### config.mk
export PLATFORM = asap7
export DESIGN_NAME = weight_bram_reader_flat
export DESIGN_NICKNAME = d
export VERILOG_FILES = /design/src/rtl/weight_bram_reader_if.sv /design/src/rtl/weight_bram_reader.sv /design/src/flat_wrapper.sv
export SDC_FILE = /design/constraint.sdc
export NUM_CORES = 1
export LEC_CHECK = 0
export ABC_AREA = 1
export BUFFER_PORTS_ARGS = -buffer_cell BUFx2_ASAP7_75t_R
export CORE_MARGIN = 1.2
export CORE_UTILIZATION = 55
export CORNER = BC
export CTS_BUF_LIST = BUFx4_ASAP7_75t_R BUFx8_ASAP7_75t_R BUFx16f_ASAP7_75t_R
export DETAILED_ROUTE_END_ITERATION = 8
export PLACE_DENSITY = 0.8
export SLEW_MARGIN = 20
export SYNTH_ARGS = -nofsm -noshare
export SYNTH_HDL_FRONTEND = slang
export SYNTH_SLANG_ARGS = --single-unit
### constraint.sdc
# times in ps, capacitances in fF
create_clock -name CLK -period 250 [get_ports CLK]
set_clock_uncertainty 10 [all_clocks]
set_input_delay 37.5 -clock CLK [delete_from_list [all_inputs] [get_ports CLK]]
set_output_delay 37.5 -clock CLK [all_outputs]
set_load 3 [all_outputs]
### src/rtl/weight_bram_reader_if.sv
// Bus bundle for the weight BRAM reader: BRAM port plus the weight stream.
// The reader is the master of both sides; the BRAM and consumer form the slave.
interface weight_bram_reader_if #(
    parameter int DATA_W = 16,
    parameter int ADDR_W = 5
) ();
    logic [ADDR_W-1:0] BRAM_ADDR;
    logic              BRAM_EN;
    logic              BRAM_WE;
    logic [DATA_W-1:0] BRAM_DI;
    logic [DATA_W-1:0] BRAM_DO;
    logic [DATA_W-1:0] W_DATA;
    logic [ADDR_W-1:0] W_IDX;
    logic              W_VALID;
    logic              W_READY;
    logic              W_LAST;

    modport master (
        output BRAM_ADDR, BRAM_EN, BRAM_WE, BRAM_DI,
        input  BRAM_DO,
        output W_DATA, W_IDX, W_VALID, W_LAST,
        input  W_READY
    );

    modport slave (
        input  BRAM_ADDR, BRAM_EN, BRAM_WE, BRAM_DI,
        output BRAM_DO,
        input  W_DATA, W_IDX, W_VALID, W_LAST,
        output W_READY
    );
endinterface

### src/rtl/weight_bram_reader.sv
// Read-side sequencer for a single-port weight BRAM. Fetches addresses
// 0..DEPTH-1 on START and streams them out through a 2-entry buffer with
// full valid/ready backpressure. The BRAM is never written.
module weight_bram_reader #(
    parameter int DATA_W = 16,
    parameter int ADDR_W = 5,
    parameter int DEPTH  = 28
) (
    input  logic CLK,
    input  logic RST,
    input  logic START,
    output logic BUSY,
    output logic DONE,
    weight_bram_reader_if.master bus
);
    localparam int CNT_W = ADDR_W + 1;

    typedef enum logic [1:0] {
        S_IDLE,
        S_FETCH,
        S_DRAIN,
        S_DONE
    } state_t;

    state_t state, state_nxt;

    logic [CNT_W-1:0]  issue_cnt;
    logic [ADDR_W-1:0] addr_q;
    logic [DATA_W-1:0] buf_data [2];
    logic [ADDR_W-1:0] buf_idx  [2];
    logic              rd_ptr, wr_ptr;
    logic [1:0]        count;

    logic              valid, pop, room, issue, inflight, last_issue, head_last;
    logic [ADDR_W-1:0] issue_addr;

    // The BRAM samples the address on the negedge of the issue cycle, so the
    // read in flight is the issue cycle itself; its data is pushed at the
    // posedge closing that cycle.
    assign valid      = (count != 2'd0);
    assign pop        = valid & bus.W_READY;
    assign room       = (count < 2'd2) | pop;
    assign issue      = (state == S_FETCH) & room;
    assign inflight   = issue;
    assign issue_addr = issue_cnt[ADDR_W-1:0];
    assign last_issue = (issue_cnt == CNT_W'(DEPTH - 1));
    assign head_last  = valid & (buf_idx[rd_ptr] == ADDR_W'(DEPTH - 1));

    assign bus.BRAM_EN   = issue;
    assign bus.BRAM_ADDR = issue ? issue_addr : addr_q;
    assign bus.BRAM_WE   = 1'b0;
    assign bus.BRAM_DI   = '0;

    assign bus.W_VALID = valid;
    assign bus.W_DATA  = valid ? buf_data[rd_ptr] : '0;
    assign bus.W_IDX   = valid ? buf_idx[rd_ptr]  : '0;
    assign bus.W_LAST  = head_last;

    assign BUSY = (state == S_FETCH) | (state == S_DRAIN);
    assign DONE = (state == S_DONE);

    // State register
    always_ff @(posedge CLK) begin
        if (RST) state <= S_IDLE;
        else     state <= state_nxt;
    end

    // Next-state logic
    always_comb begin
        state_nxt = state;
        case (state)
            S_IDLE:  if (START) state_nxt = S_FETCH;
            S_FETCH: if (issue && last_issue) state_nxt = S_DRAIN;
            S_DRAIN: if (pop && head_last) state_nxt = S_DONE;
            S_DONE:  state_nxt = S_IDLE;
            default: state_nxt = S_IDLE;
        endcase
    end

    // Issue counter and held BRAM address
    always_ff @(posedge CLK) begin
        if (RST) begin
            issue_cnt <= '0;
            addr_q    <= '0;
        end else begin
            if (state == S_IDLE && START) issue_cnt <= '0;
            if (issue) begin
                issue_cnt <= issue_cnt + 1'b1;
                addr_q    <= issue_addr;
            end
        end
    end

    // Buffer occupancy and pointers; a push and a pop at one edge both apply
    always_ff @(posedge CLK) begin
        if (RST) begin
            count  <= '0;
            rd_ptr <= 1'b0;
            wr_ptr <= 1'b0;
        end else begin
            if (inflight) wr_ptr <= ~wr_ptr;
            if (pop)      rd_ptr <= ~rd_ptr;
            count <= count + {1'b0, inflight} - {1'b0, pop};
        end
    end

    // Buffer storage captures BRAM data and its address
    always_ff @(posedge CLK) begin
        if (!RST && inflight) begin
            buf_data[wr_ptr] <= bus.BRAM_DO;
            buf_idx[wr_ptr]  <= issue_addr;
        end
    end
endmodule

### src/flat_wrapper.sv
// flat-port wrapper written by rule: the top's interface ports become plain ports
module weight_bram_reader_flat 
#(
    parameter int DATA_W = 16,
    parameter int ADDR_W = 5,
    parameter int DEPTH  = 28
)
  (CLK, RST, START, BUSY, DONE, bus_BRAM_ADDR, bus_BRAM_EN, bus_BRAM_WE, bus_BRAM_DI, bus_BRAM_DO, bus_W_DATA, bus_W_IDX, bus_W_VALID, bus_W_LAST, bus_W_READY);
  weight_bram_reader_if #(.DATA_W(DATA_W), .ADDR_W(ADDR_W)) bus_i ();
  input  logic CLK;
  input  logic RST;
  input  logic START;
  output logic BUSY;
  output logic DONE;
  output wire logic [$bits(bus_i.BRAM_ADDR)-1:0] bus_BRAM_ADDR;
  output wire logic [$bits(bus_i.BRAM_EN)-1:0] bus_BRAM_EN;
  output wire logic [$bits(bus_i.BRAM_WE)-1:0] bus_BRAM_WE;
  output wire logic [$bits(bus_i.BRAM_DI)-1:0] bus_BRAM_DI;
  input wire logic [$bits(bus_i.BRAM_DO)-1:0] bus_BRAM_DO;
  output wire logic [$bits(bus_i.W_DATA)-1:0] bus_W_DATA;
  output wire logic [$bits(bus_i.W_IDX)-1:0] bus_W_IDX;
  output wire logic [$bits(bus_i.W_VALID)-1:0] bus_W_VALID;
  output wire logic [$bits(bus_i.W_LAST)-1:0] bus_W_LAST;
  input wire logic [$bits(bus_i.W_READY)-1:0] bus_W_READY;
  assign bus_BRAM_ADDR = bus_i.BRAM_ADDR;
  assign bus_BRAM_EN = bus_i.BRAM_EN;
  assign bus_BRAM_WE = bus_i.BRAM_WE;
  assign bus_BRAM_DI = bus_i.BRAM_DI;
  assign bus_i.BRAM_DO = bus_BRAM_DO;
  assign bus_W_DATA = bus_i.W_DATA;
  assign bus_W_IDX = bus_i.W_IDX;
  assign bus_W_VALID = bus_i.W_VALID;
  assign bus_W_LAST = bus_i.W_LAST;
  assign bus_i.W_READY = bus_W_READY;
  weight_bram_reader #(.DATA_W(DATA_W), .ADDR_W(ADDR_W), .DEPTH(DEPTH)) u_core (.CLK(CLK), .RST(RST), .START(START), .BUSY(BUSY), .DONE(DONE), .bus(bus_i));
endmodule
==> results of run 1 <==
-- power breakdown --
part | internal [mW] | leakage (nW) | switching, mW
clock network | 0.196 | 1.70 | 0.135
registers | 0.497 | 9.77 | 0.0286
logic | 0.132 | 20.5 | 0.138
-- worst register-to-register path, delay by kind of cell, from the launching register on --
kind / cells / stage delay [ps]
simple gates: 4 / 99
flops: 1 / 50
buf+inv: 2 / 42
compound gates: 1 / 18
-- synth_stat cells, drive strengths merged --
| master | number |
|---|---|
| INV | 72 |
| DFFHQN | 60 |
| NOR2 | 59 |
| AO21 | 47 |
| OA21 | 41 |
| BUF | 34 |
| NAND2 | 23 |
| AND2 | 18 |
| AOI21 | 12 |
| OAI21 | 4 |
| NAND3 | 3 |
| AND3 | 2 |
| OR2 | 2 |
| AOI211 | 1 |
| NOR3 | 1 |
| TIELO | 1 |
| XOR2 | 1 |
-- layout make-up --
type                    count  share of cell area
clock buffers              14              0.0374
clock inverters             2             0.00253
inverters                  72              0.0625
multi-input cells         215               0.411
flip-flops and latches     60               0.339
well taps                  64              0.0360
tie cells                  17              0.0144
repair buffers             64              0.0977
-- layer usage --
layer	vias up	track usage	share of wire
M1	1250	-	-
M2	1520	0.146	0.38
M3	143	0.148	0.49
M4	52	0.0230	0.071
M5	0	0.0327	0.051
M6	0	0	0
M7	-	0	0
-- sequential cells by signal (all words and copies together), names as in the netlist, named ones only --
signal and cells:
u_core.state 2, u_core.buf_idx 10, u_core.addr_q 5, u_core.count 2
u_core.wr_ptr 1, u_core.buf_data 32, u_core.rd_ptr 1, u_core.issue_cnt 6
-- cells by family after synthesis --
group                  count (synthesis)  share of synthesized area
AND/OR/NAND/NOR                      108                      0.225
XOR/XNOR                               1                    0.00356
buffers and inverters                106                      0.143
other                                  1                   0.000970
flip-flops                            60                      0.388
AO/OA/AOI/OAI                        105                      0.239
-- how the worst max path moves through the flow --
stage | start | endpoint | slack, ps
5_1_grt | u_core.count[1]$_SDFF_PP0_ | bus_BRAM_ADDR[0] | -3
3_5_place_dp | u_core.state[0]$_SDFFE_PP0P_ | bus_BRAM_ADDR[0] | 32
6_report | u_core.count[1]$_SDFF_PP0_ | bus_BRAM_ADDR[0] | 5
3_3_place_gp | u_core.state[0]$_SDFFE_PP0P_ | bus_BRAM_ADDR[0] | 34
4_1_cts | u_core.count[1]$_SDFF_PP0_ | bus_BRAM_ADDR[0] | 0.3
2_1_floorplan | u_core.state[0]$_SDFFE_PP0P_ | bus_BRAM_ADDR[4] | 51
-- what timing repair did --
item / 4_1_cts / 5_1_grt
hold endpoints to repair: 4 / 0
resized for setup: 4 / 3
endpoints found under the setup margin: 19 / 18
setup buffers: 2 / 3
hold buffers: 1 / 0
pin swaps: 0 / 0
gates cloned: 1 / 0
-- through the flow --
stage | total power, mW | TNS (ps) | setup WS, ps
CTS | 1.13 | 0 | 0.313
global route | 1.16 | -7.48 | -2.57
detailed placement | 0.803 | 0 | 31.8
floorplan | 0.776 | 0 | 51.0
global placement | 0.799 | 0 | 34.3
finish | 1.13 | 0 | 4.83
==> results.py, run 1 <==
metrics = {
    "outcome": {
        "run_status": "complete, no violations",
    },
    "timing": {
        "relSlewSlack": 0.732,
        "grt_setup_unrepaired": "true",
        "maxClockFrequency_mhz": 4080,
        "hold_viol": 0,
        "finalMaxSlewViolations": 0,
        "finalHoldWorstSlack_ps": 8.84,
        "setup_violations": 0,
        "worstMarginPinSlew_ps": 85.7,
        "post-route-period-util": 0.981,
        "finalCriticalPeriod_ps": 245,
    },
    "finish": {
        "flow.area_growth_from_synthesis_pct": 14.8,
        "post_route_utilization": 0.669,
        "final_common_cell": "INVx1_ASAP7_75t_R",
        "commonest_non_fill_non_tap_cells_in_the_layout": "68 x INVx1_ASAP7_75t_R, 59 x NOR2x1_ASAP7_75t_R, 56 x DFFHQNx1_ASAP7_75t_R",
        "fin_nets": 459,
        "diodes": 0,
        "drive_gt1_frac": 0.421,
        "layout.filler_cells": 465,
        "final_cell_area_sq_um": 51.8,
        "total_area_of_multi_input_combinational_cells_sq_um": 21.3,
        "finalNonFillerCells": 508,
        "layout.area.seq_sq_um": 17.6,
    },
    "placement": {
        "io_buffers": 50,
        "gp_congestion": 0.537,
        "post_dp_cell_area_sq_um": 49.0,
        "dp_hpwl_um": 534,
        "dp_cells": 485,
    },
    "worst_hold_path": {
        "whs_path_depth": 3,
        "worstHoldPathType": "in -> reg",
        "timing.hold.worst.start": "RST",
        "hold_end": "u_core.issue_cnt[4]$_SDFFE_PP0P_",
    },
    "power": {
        "cellPowerDensity_mw_per_mm2": 21700,
        "ir_drop_worst_vdd_uv": 5570,
        "leakagePower_nw": 32.0,
    },
    "global_route": {
        "global_route_wire_length_before_repair_um": 1260,
        "grtUsageTotal": 0.0717,
        "first_global_vias": 2945,
        "gr-total-overflow": 0,
        "grt_start_max_net_pins": 43,
    },
    "synth": {
        "syn-instance-count": 381,
        "post_synthesis_mean_instance_area_sq_um": 0.118,
        "post_synth_main_area_contributors": "DFFHQNx1_ASAP7_75t_R 39%, NOR2x1_ASAP7_75t_R 11%, OA21x2_ASAP7_75t_R 9.3%",
        "yosys_register_bits": 60,
        "synthDistinctLibCells": 28,
        "synth_area_sq_um": 45.1,
        "synth_largest_area_cell": "DFFHQNx1_ASAP7_75t_R",
        "synth_top_cell_area_share": 0.388,
        "yosys_warnings": 1,
        "ys_seq_area_frac": 0.388,
    },
    "detailed_routing": {
        "drc_errors": 0,
        "drt-wirelength-per-cell_um": 1.44,
        "wl_m3_um": 360,
        "postRouteWirelength_um": 730,
        "ant_nets": 0,
        "vias_per_cell": 5.84,
        "drt_pass1_iterations": 4,
        "via_count": 2965,
        "initialDrtViolationCount": 78,
        "m2Wirelength_um": 279,
        "routed-wl-m4_um": 52,
    },
    "critical_path": {
        "family_of_cells_with_the_greatest_summed_delay_on_the_critical_path": "simple AND/OR/NAND/NOR gates",
        "worst-path-buf-inv": 1,
        "worstRegToRegCells": 7,
        "path_max_fanout": 7,
        "required_ps": 203,
        "critical_path.reg2reg.endpoint": "u_core.buf_idx[1][4]$_DFFE_PP_",
        "worstPathCellList": "NOR2x1 -> NOR2x2 -> NAND2x1 -> OA21x2 -> BUFx2",
        "reg2reg_setup_slack_ps": 24,
        "worst-endpoint-arrival_ps": 198,
        "crit_path_start_kind": "register",
        "crit_cells": 5,
        "crit_path_category": "reg -> out",
        "r2r_start": "u_core.count[1]$_SDFF_PP0_",
        "setup.worst_path.end_class": "primary output",
        "crit_path_top_delay_cell": "DFFHQNx2_ASAP7_75t_R",
        "timing.critical_path.slowest_cell_delay_ps": 51,
    },
    "die": {
        "initial_core_util": 0.582,
        "design.core.area_sq_um": 77.4,
        "design.portCount": 68,
        "rows": 32,
        "die_y_um": 11.5,
        "dieWidth_um": 11.5,
        "die_area_sq_um": 131,
    },
    "clocking": {
        "tritoncts.num_buffers": 9,
        "cts.sink_count": 60,
        "ctsLongestPathBuffers": 2,
        "worst_setup_hold_path_clk_slew_ps": 15,
        "tritoncts": "built",
        "htree_levels": 3,
        "clock_tree.root_cell": "BUFx4_ASAP7_75t_R",
        "clk_latency_worst_skew_pair_ps": 45,
    },
    "flow_run": {
        "cap_viol_max_count": 0,
    },
}
(Power assumes the default switching activity.)
==> run 2, diff against run 1 <==
--- a/config.mk
+++ b/config.mk
@@ -5,14 +5,14 @@
 export SDC_FILE = /design/constraint.sdc
 export NUM_CORES = 1
 export LEC_CHECK = 0
-export ABC_AREA = 1
+export ABC_AREA = 0
 export BUFFER_PORTS_ARGS = -buffer_cell BUFx2_ASAP7_75t_R
 export CORE_MARGIN = 1.2
 export CORE_UTILIZATION = 55
 export CORNER = BC
 export CTS_BUF_LIST = BUFx4_ASAP7_75t_R BUFx8_ASAP7_75t_R BUFx16f_ASAP7_75t_R
 export DETAILED_ROUTE_END_ITERATION = 8
-export PLACE_DENSITY = 0.8
+export PLACE_DENSITY = 0.81
 export SLEW_MARGIN = 20
 export SYNTH_ARGS = -nofsm -noshare
 export SYNTH_HDL_FRONTEND = slang
==> results.py, run 2 <==
metrics = {
    "clocking": {
        "worst_setup_hold_path_clk_slew_ps": 13,
        "htree_levels": 3,
        "cts.sink_count": 60,
        "ctsLongestPathBuffers": 2,
        "tritoncts.num_buffers": 9,
        "tritoncts": "built",
        "clk_latency_worst_skew_pair_ps": 45,
        "clock_tree.root_cell": "BUFx4_ASAP7_75t_R",
    },
    "placement": {
        "dp_hpwl_um": 521,
        "io_buffers": 50,
        "gp_congestion": 0.539,
        "dp_cells": 436,
        "post_dp_cell_area_sq_um": 46.7,
    },
    "die": {
        "die_area_sq_um": 129,
        "dieWidth_um": 11.3,
        "die_y_um": 11.3,
        "design.core.area_sq_um": 76.5,
        "initial_core_util": 0.575,
        "rows": 32,
        "design.portCount": 68,
    },
    "finish": {
        "finalNonFillerCells": 479,
        "layout.area.seq_sq_um": 17.5,
        "registers.top_by_ff_count": "u_core.buf_data",
        "total_area_of_multi_input_combinational_cells_sq_um": 20.6,
        "fin_nets": 434,
        "final_common_cell": "NAND2x1_ASAP7_75t_R",
        "commonest_non_fill_non_tap_cells_in_the_layout": "69 x NAND2x1_ASAP7_75t_R, 67 x BUFx2_ASAP7_75t_R, 57 x DFFHQNx1_ASAP7_75t_R",
        "drive_gt1_frac": 0.480,
        "layout.filler_cells": 413,
        "final_cell_area_sq_um": 50.6,
        "largest_register_ff_count": 32,
        "top_regs": "u_core.buf_data (32), u_core.buf_idx (10), u_core.issue_cnt (6)",
        "diodes": 0,
        "post_route_utilization": 0.661,
        "flow.area_growth_from_synthesis_pct": 15.1,
    },
    "timing": {
        "maxClockFrequency_mhz": 4100,
        "worstMarginPinSlew_ps": 68.4,
        "hold_viol": 0,
        "setup_violations": 0,
        "finalCriticalPeriod_ps": 244,
        "post-route-period-util": 0.976,
        "finalHoldWorstSlack_ps": 7.46,
        "finalMaxSlewViolations": 0,
        "relSlewSlack": 0.786,
    },
    "global_route": {
        "global_route_wire_length_before_repair_um": 1210,
        "first_global_vias": 2750,
        "grtUsageTotal": 0.0722,
        "grt_start_max_net_pins": 43,
        "gr-total-overflow": 0,
    },
    "synth": {
        "synth-simple-area-share": 0.224,
        "synthDistinctLibCells": 33,
        "syn-instance-count": 340,
        "post_synth_main_area_contributors": "DFFHQNx1_ASAP7_75t_R 40%, NAND2x1_ASAP7_75t_R 14%, OA21x2_ASAP7_75t_R 11%",
        "yosys_warnings": 1,
        "synthArstFlopShare": 0,
        "ys_seq_area_frac": 0.398,
        "main_combinational_cell_family_by_area_after_synthesis": "compound AO/OA/AOI/OAI gates",
        "synthXorXnorAreaFrac": 0.0109,
        "synth_area_sq_um": 44.0,
        "synthFlopType": "DFFHQNx1_ASAP7_75t_R",
        "synth_largest_area_cell": "DFFHQNx1_ASAP7_75t_R",
        "synth.most_common_cell": "NAND2x1_ASAP7_75t_R",
        "post_synthesis_mean_instance_area_sq_um": 0.129,
        "leading_cell_types_by_count_after_synthesis": "70 x NAND2x1_ASAP7_75t_R, 60 x DFFHQNx1_ASAP7_75t_R, 48 x OA21x2_ASAP7_75t_R, 32 x INVx1_ASAP7_75t_R, 28 x BUFx2_ASAP7_75t_R",
        "adder_and_majority_cell_fraction_of_the_synthesized_area": 0,
        "synth-compound-area-share": 0.233,
        "synth_top_cell_area_share": 0.398,
        "yosys_register_bits": 60,
    },
    "critical_path": {
        "family_of_cells_with_the_greatest_summed_delay_on_the_critical_path": "flip-flops",
        "path_max_fanout": 13,
        "worst-endpoint-arrival_ps": 197,
        "required_ps": 203,
        "crit_path_start_kind": "register",
        "worstPathCellList": "NOR2x2 -> OR3x2 -> BUFx4f -> AOI21x1 -> BUFx2",
        "timing.critical_path.slowest_cell_delay_ps": 49,
        "crit_path_top_delay_cell": "DFFHQNx2_ASAP7_75t_R",
        "worst-path-buf-inv": 2,
        "setup.worst_path.end_class": "primary output",
        "crit_path_category": "reg -> out",
    },
    "outcome": {
        "run_status": "complete, no violations",
    },
    "power": {
        "ir_drop_worst_vdd_uv": 6150,
        "cellPowerDensity_mw_per_mm2": 23200,
        "leakagePower_nw": 31.3,
        "design_power_total_mw": 1.17,
    },
    "detailed_routing": {
        "postRouteWirelength_um": 760,
        "initialDrtViolationCount": 78,
        "drt_pass1_iterations": 2,
        "drt-wirelength-per-cell_um": 1.59,
        "via_count": 3046,
        "vias_per_cell": 6.36,
        "drc_errors": 0,
        "ant_nets": 0,
    },
    "flow_run": {
        "cap_viol_max_count": 0,
    },
    "worst_hold_path": {
        "worstHoldPathType": "in -> reg",
    },
}
run 2: cell count changes in the layout (fill, tap and decap cells not counted), sizes merged, moves of 6 or more:
cell	before	now
AO21	47	4
BUF	78	100
OA211	0	25
OA21	41	48
NOR2	60	6
OR5	0	6
INV	74	36
AND2	18	11
NAND2	23	70
run 2: what timing repair did:
item	in CTS	in global routing
setup buffers	0	13
pin swaps	1	1
hold buffers	17	0
gates cloned	0	1
setup endpoints to repair	16	17
gates resized for setup	3	2
hold endpoints to repair	35	0
run 2: kinds of logic after synthesis:
logic type | after synthesis
AO/OA/AOI/OAI | 92
XOR/XNOR | 3
buffers and inverters | 77
flip-flops | 60
other | 1
AND/OR/NAND/NOR | 107
run 2: report_power, final:
part / internal, mW / switching [mW] / total [mW]
sequential: 0.514 / 0.0732 / 0.587
combinational: 0.200 / 0.147 / 0.347
clock: 0.122 / 0.117 / 0.240
run 2: layout make-up:
| class | instances | area share |
|---|---|---|
| Clock buffer | 12 | 0.0256 |
| Inverter | 35 | 0.0320 |
| Multi-Input combinational cell | 202 | 0.408 |
| Sequential cell | 60 | 0.347 |
| Tap cell | 64 | 0.0369 |
| Tie cell | 17 | 0.0147 |
| Timing Repair Buffer | 88 | 0.136 |
| Timing Repair inverter | 1 | 0.000864 |
run 2: routing by layer:
metal,track usage,vias up,wire length (um)
M7,0,-,0
M1,-,1230,-
M5,0.0384,0,46
M3,0.122,169,336
M6,0,0,0
M4,0.0271,47,78
M2,0.169,1600,299
run 2: worst min-delay path, stage by stage:
cell and delay (ps):
BUFx2_ASAP7_75t_R 10, BUFx2_ASAP7_75t_R 18, AOI21x1_ASAP7_75t_R 7
run 2: final timing paths:
check                               startpoint                                to  slack, ps  depth (start not counted)
setup / recovery    u_core.count[1]$_SDFF_PP0_                  bus_BRAM_ADDR[1]          6                          5
hold / removal                             RST  u_core.issue_cnt[5]$_SDFFE_PP0P_          7                          3
setup reg to reg  u_core.state[1]$_SDFFE_PP0P_    u_core.buf_idx[0][0]$_DFFE_PP_         43                          6
hold reg to reg    u_core.addr_q[4]$_SDFF_PP0_       u_core.addr_q[4]$_SDFF_PP0_         32                          1
run 2: metrics by stage:
stage	setup WS (ps)	setup TNS (ps)
after CTS	0.419	0
final	5.95	0
after detailed placement	41.3	0
after floorplan	53.2	0
after global routing	-0.409	-0.687
after global placement	44.1	0
==> run 3, diff against run 2 <==
--- a/config.mk
+++ b/config.mk
@@ -7,6 +7,7 @@
 export LEC_CHECK = 0
 export ABC_AREA = 0
 export BUFFER_PORTS_ARGS = -buffer_cell BUFx2_ASAP7_75t_R
+export CORE_ASPECT_RATIO = 0.75
 export CORE_MARGIN = 1.2
 export CORE_UTILIZATION = 55
 export CORNER = BC
==> results.py, run 3 (same netlist as run 2, synthesis figures left out) <==
metrics = {
    "finish": {
        "largest_register_ff_count": 32,
        "commonest_non_fill_non_tap_cells_in_the_layout": "70 x NAND2x1_ASAP7_75t_R, 67 x BUFx2_ASAP7_75t_R, 58 x DFFHQNx1_ASAP7_75t_R",
        "flow.area_growth_from_synthesis_pct": 15.1,
        "finalNonFillerCells": 467,
        "registers.top_by_ff_count": "u_core.buf_data",
        "diodes": 0,
        "top_regs": "u_core.buf_data (32), u_core.buf_idx (10), u_core.issue_cnt (6)",
        "fin_nets": 426,
        "final_common_cell": "NAND2x1_ASAP7_75t_R",
        "drive_gt1_frac": 0.472,
    },
    "detailed_routing": {
        "via_count": 2978,
        "postRouteWirelength_um": 790,
        "drt-wirelength-per-cell_um": 1.69,
        "routed-wl-m4_um": 76,
        "drc_errors": 0,
        "m2Wirelength_um": 317,
        "initialDrtViolationCount": 64,
        "ant_nets": 0,
        "drt_pass1_iterations": 4,
        "vias_per_cell": 6.38,
        "wl_m3_um": 357,
    },
    "critical_path": {
        "worstPathCellList": "NOR2x2 -> OR3x2 -> INVx3 -> AND2x2 -> AOI21x1 -> BUFx2",
        "crit_path_start_kind": "register",
        "path_max_fanout": 9,
        "required_ps": 203,
        "setup.worst_path.end_class": "primary output",
        "reg2reg_setup_slack_ps": 50,
        "timing.critical_path.slowest_cell_delay_ps": 47,
        "crit_path_category": "reg -> out",
        "worst-endpoint-arrival_ps": 196,
        "crit_path_top_delay_cell": "DFFHQNx2_ASAP7_75t_R",
    },
    "placement": {
        "gp_congestion": 0.574,
        "dp_hpwl_um": 559,
        "preCtsSetupSlack_ps": 36.8,
        "io_buffers": 50,
        "dp_cells": 430,
    },
    "power": {
        "leakagePower_nw": 31.4,
        "design_power_total_mw": 1.29,
        "ir_drop_worst_vdd_uv": 9790,
        "cellPowerDensity_mw_per_mm2": 25600,
    },
    "die": {
        "die_area_sq_um": 129,
        "dieWidth_um": 12.7,
        "design.core.area_sq_um": 77.6,
        "rows": 28,
        "die_y_um": 10.1,
        "initial_core_util": 0.567,
        "design.portCount": 68,
    },
    "timing": {
        "post-route-period-util": 0.972,
        "layout_setup_ws_ps": 6.92,
        "finalCriticalPeriod_ps": 243,
        "worstMarginPinSlew_ps": 66.1,
        "hold_viol": 0,
        "setup_violations": 0,
        "finalMaxSlewViolations": 0,
        "relSlewSlack": 0.793,
        "finalHoldWorstSlack_ps": 7.19,
        "maxClockFrequency_mhz": 4110,
    },
    "clocking": {
        "cts.sink_count": 60,
        "tritoncts": "built",
        "clock_tree.root_cell": "BUFx4_ASAP7_75t_R",
        "clk_latency_worst_skew_pair_ps": 45,
        "worst_setup_hold_path_clk_slew_ps": 15,
        "ctsLongestPathBuffers": 2,
        "htree_levels": 3,
        "tritoncts.num_buffers": 9,
    },
    "global_route": {
        "top_usage_layer": "M2",
        "use_m2": 0.175,
        "first_global_vias": 2845,
        "grtUsageTotal": 0.0778,
        "grt_start_max_net_pins": 43,
        "use_m4": 0.0340,
        "m3_usage": 0.141,
        "global_route_wire_length_before_repair_um": 1290,
        "gr-total-overflow": 0,
    },
    "worst_hold_path": {
        "worstHoldPathType": "in -> reg",
    },
    "flow_run": {
        "cap_viol_max_count": 0,
    },
    "outcome": {
        "run_status": "complete, no violations",
    },
}
run 3: cell types whose count changed in the layout (fill, tap and decap cells not counted), sizes merged:
cell	previous run	this run
BUF	100	96
run 3: cell type report:
type | count | area, sq um
Sequential cell | 60 | 17.5
Tie cell | 17 | 0.744
Timing Repair Buffer | 81 | 6.25
Tap cell | 56 | 1.63
Multi-Input combinational cell | 202 | 20.6
Inverter | 35 | 1.62
Clock inverter | 1 | 0.0583
Fill cell | 415 | 27.0
Clock buffer | 15 | 2.19
run 3: metal layers:
metal  part of all wire  vias to the layer above
M7                    0                        -
M6                    0                        0
M5                0.049                        0
M4                0.096                       46
M3                 0.45                      179
M2                 0.40                     1535
M1                    -                     1218
run 3: final timing paths:
path,cells after the start,endpoint,start
min reg2reg,1,u_core.addr_q[1]$_SDFF_PP0_,u_core.addr_q[1]$_SDFF_PP0_
min,3,u_core.state[1]$_SDFFE_PP0P_,RST
max reg2reg,5,u_core.buf_data[0][13]$_DFFE_PP_,u_core.state[0]$_SDFFE_PP0P_
max,6,bus_BRAM_ADDR[4],u_core.count[1]$_SDFF_PP0_
run 3: metrics by stage:
| stage | utilization | setup TNS [ps] | instance area [sq um] |
|---|---|---|---|
| 6_report | 0.652 | 0 | 50.6 |
| 5_1_grt | 0.652 | -0.482 | 50.6 |
| 4_1_cts | 0.651 | 0 | 50.5 |
| 3_5_place_dp | 0.602 | 0 | 46.7 |
| 3_3_place_gp | 0.602 | 0 | 46.7 |
| 2_1_floorplan | - | 0 | 44.7 |
run 3: what timing repair did:
| item | 4_1_cts | 5_1_grt |
|---|---|---|
| pin swaps | 0 | 1 |
| setup buffers | 3 | 1 |
| resized for setup | 2 | 1 |
| setup endpoints to repair | 5 | 16 |
| hold buffers | 17 | 0 |
| hold endpoints to repair | 34 | 0 |
run 3: worst max-delay path: cells and delay by family, from the launching register on:
family	cells	cell delay (ps)
simple gates	3	63
flops	1	47
buf+inv	2	31
compound gates	1	7
run 3: power by group:
group / switching [mW] / leakage (nW) / internal [mW]
Sequential: 0.0747 / 9.08 / 0.513
Combinational: 0.149 / 20.4 / 0.199
Clock: 0.137 / 1.90 / 0.221
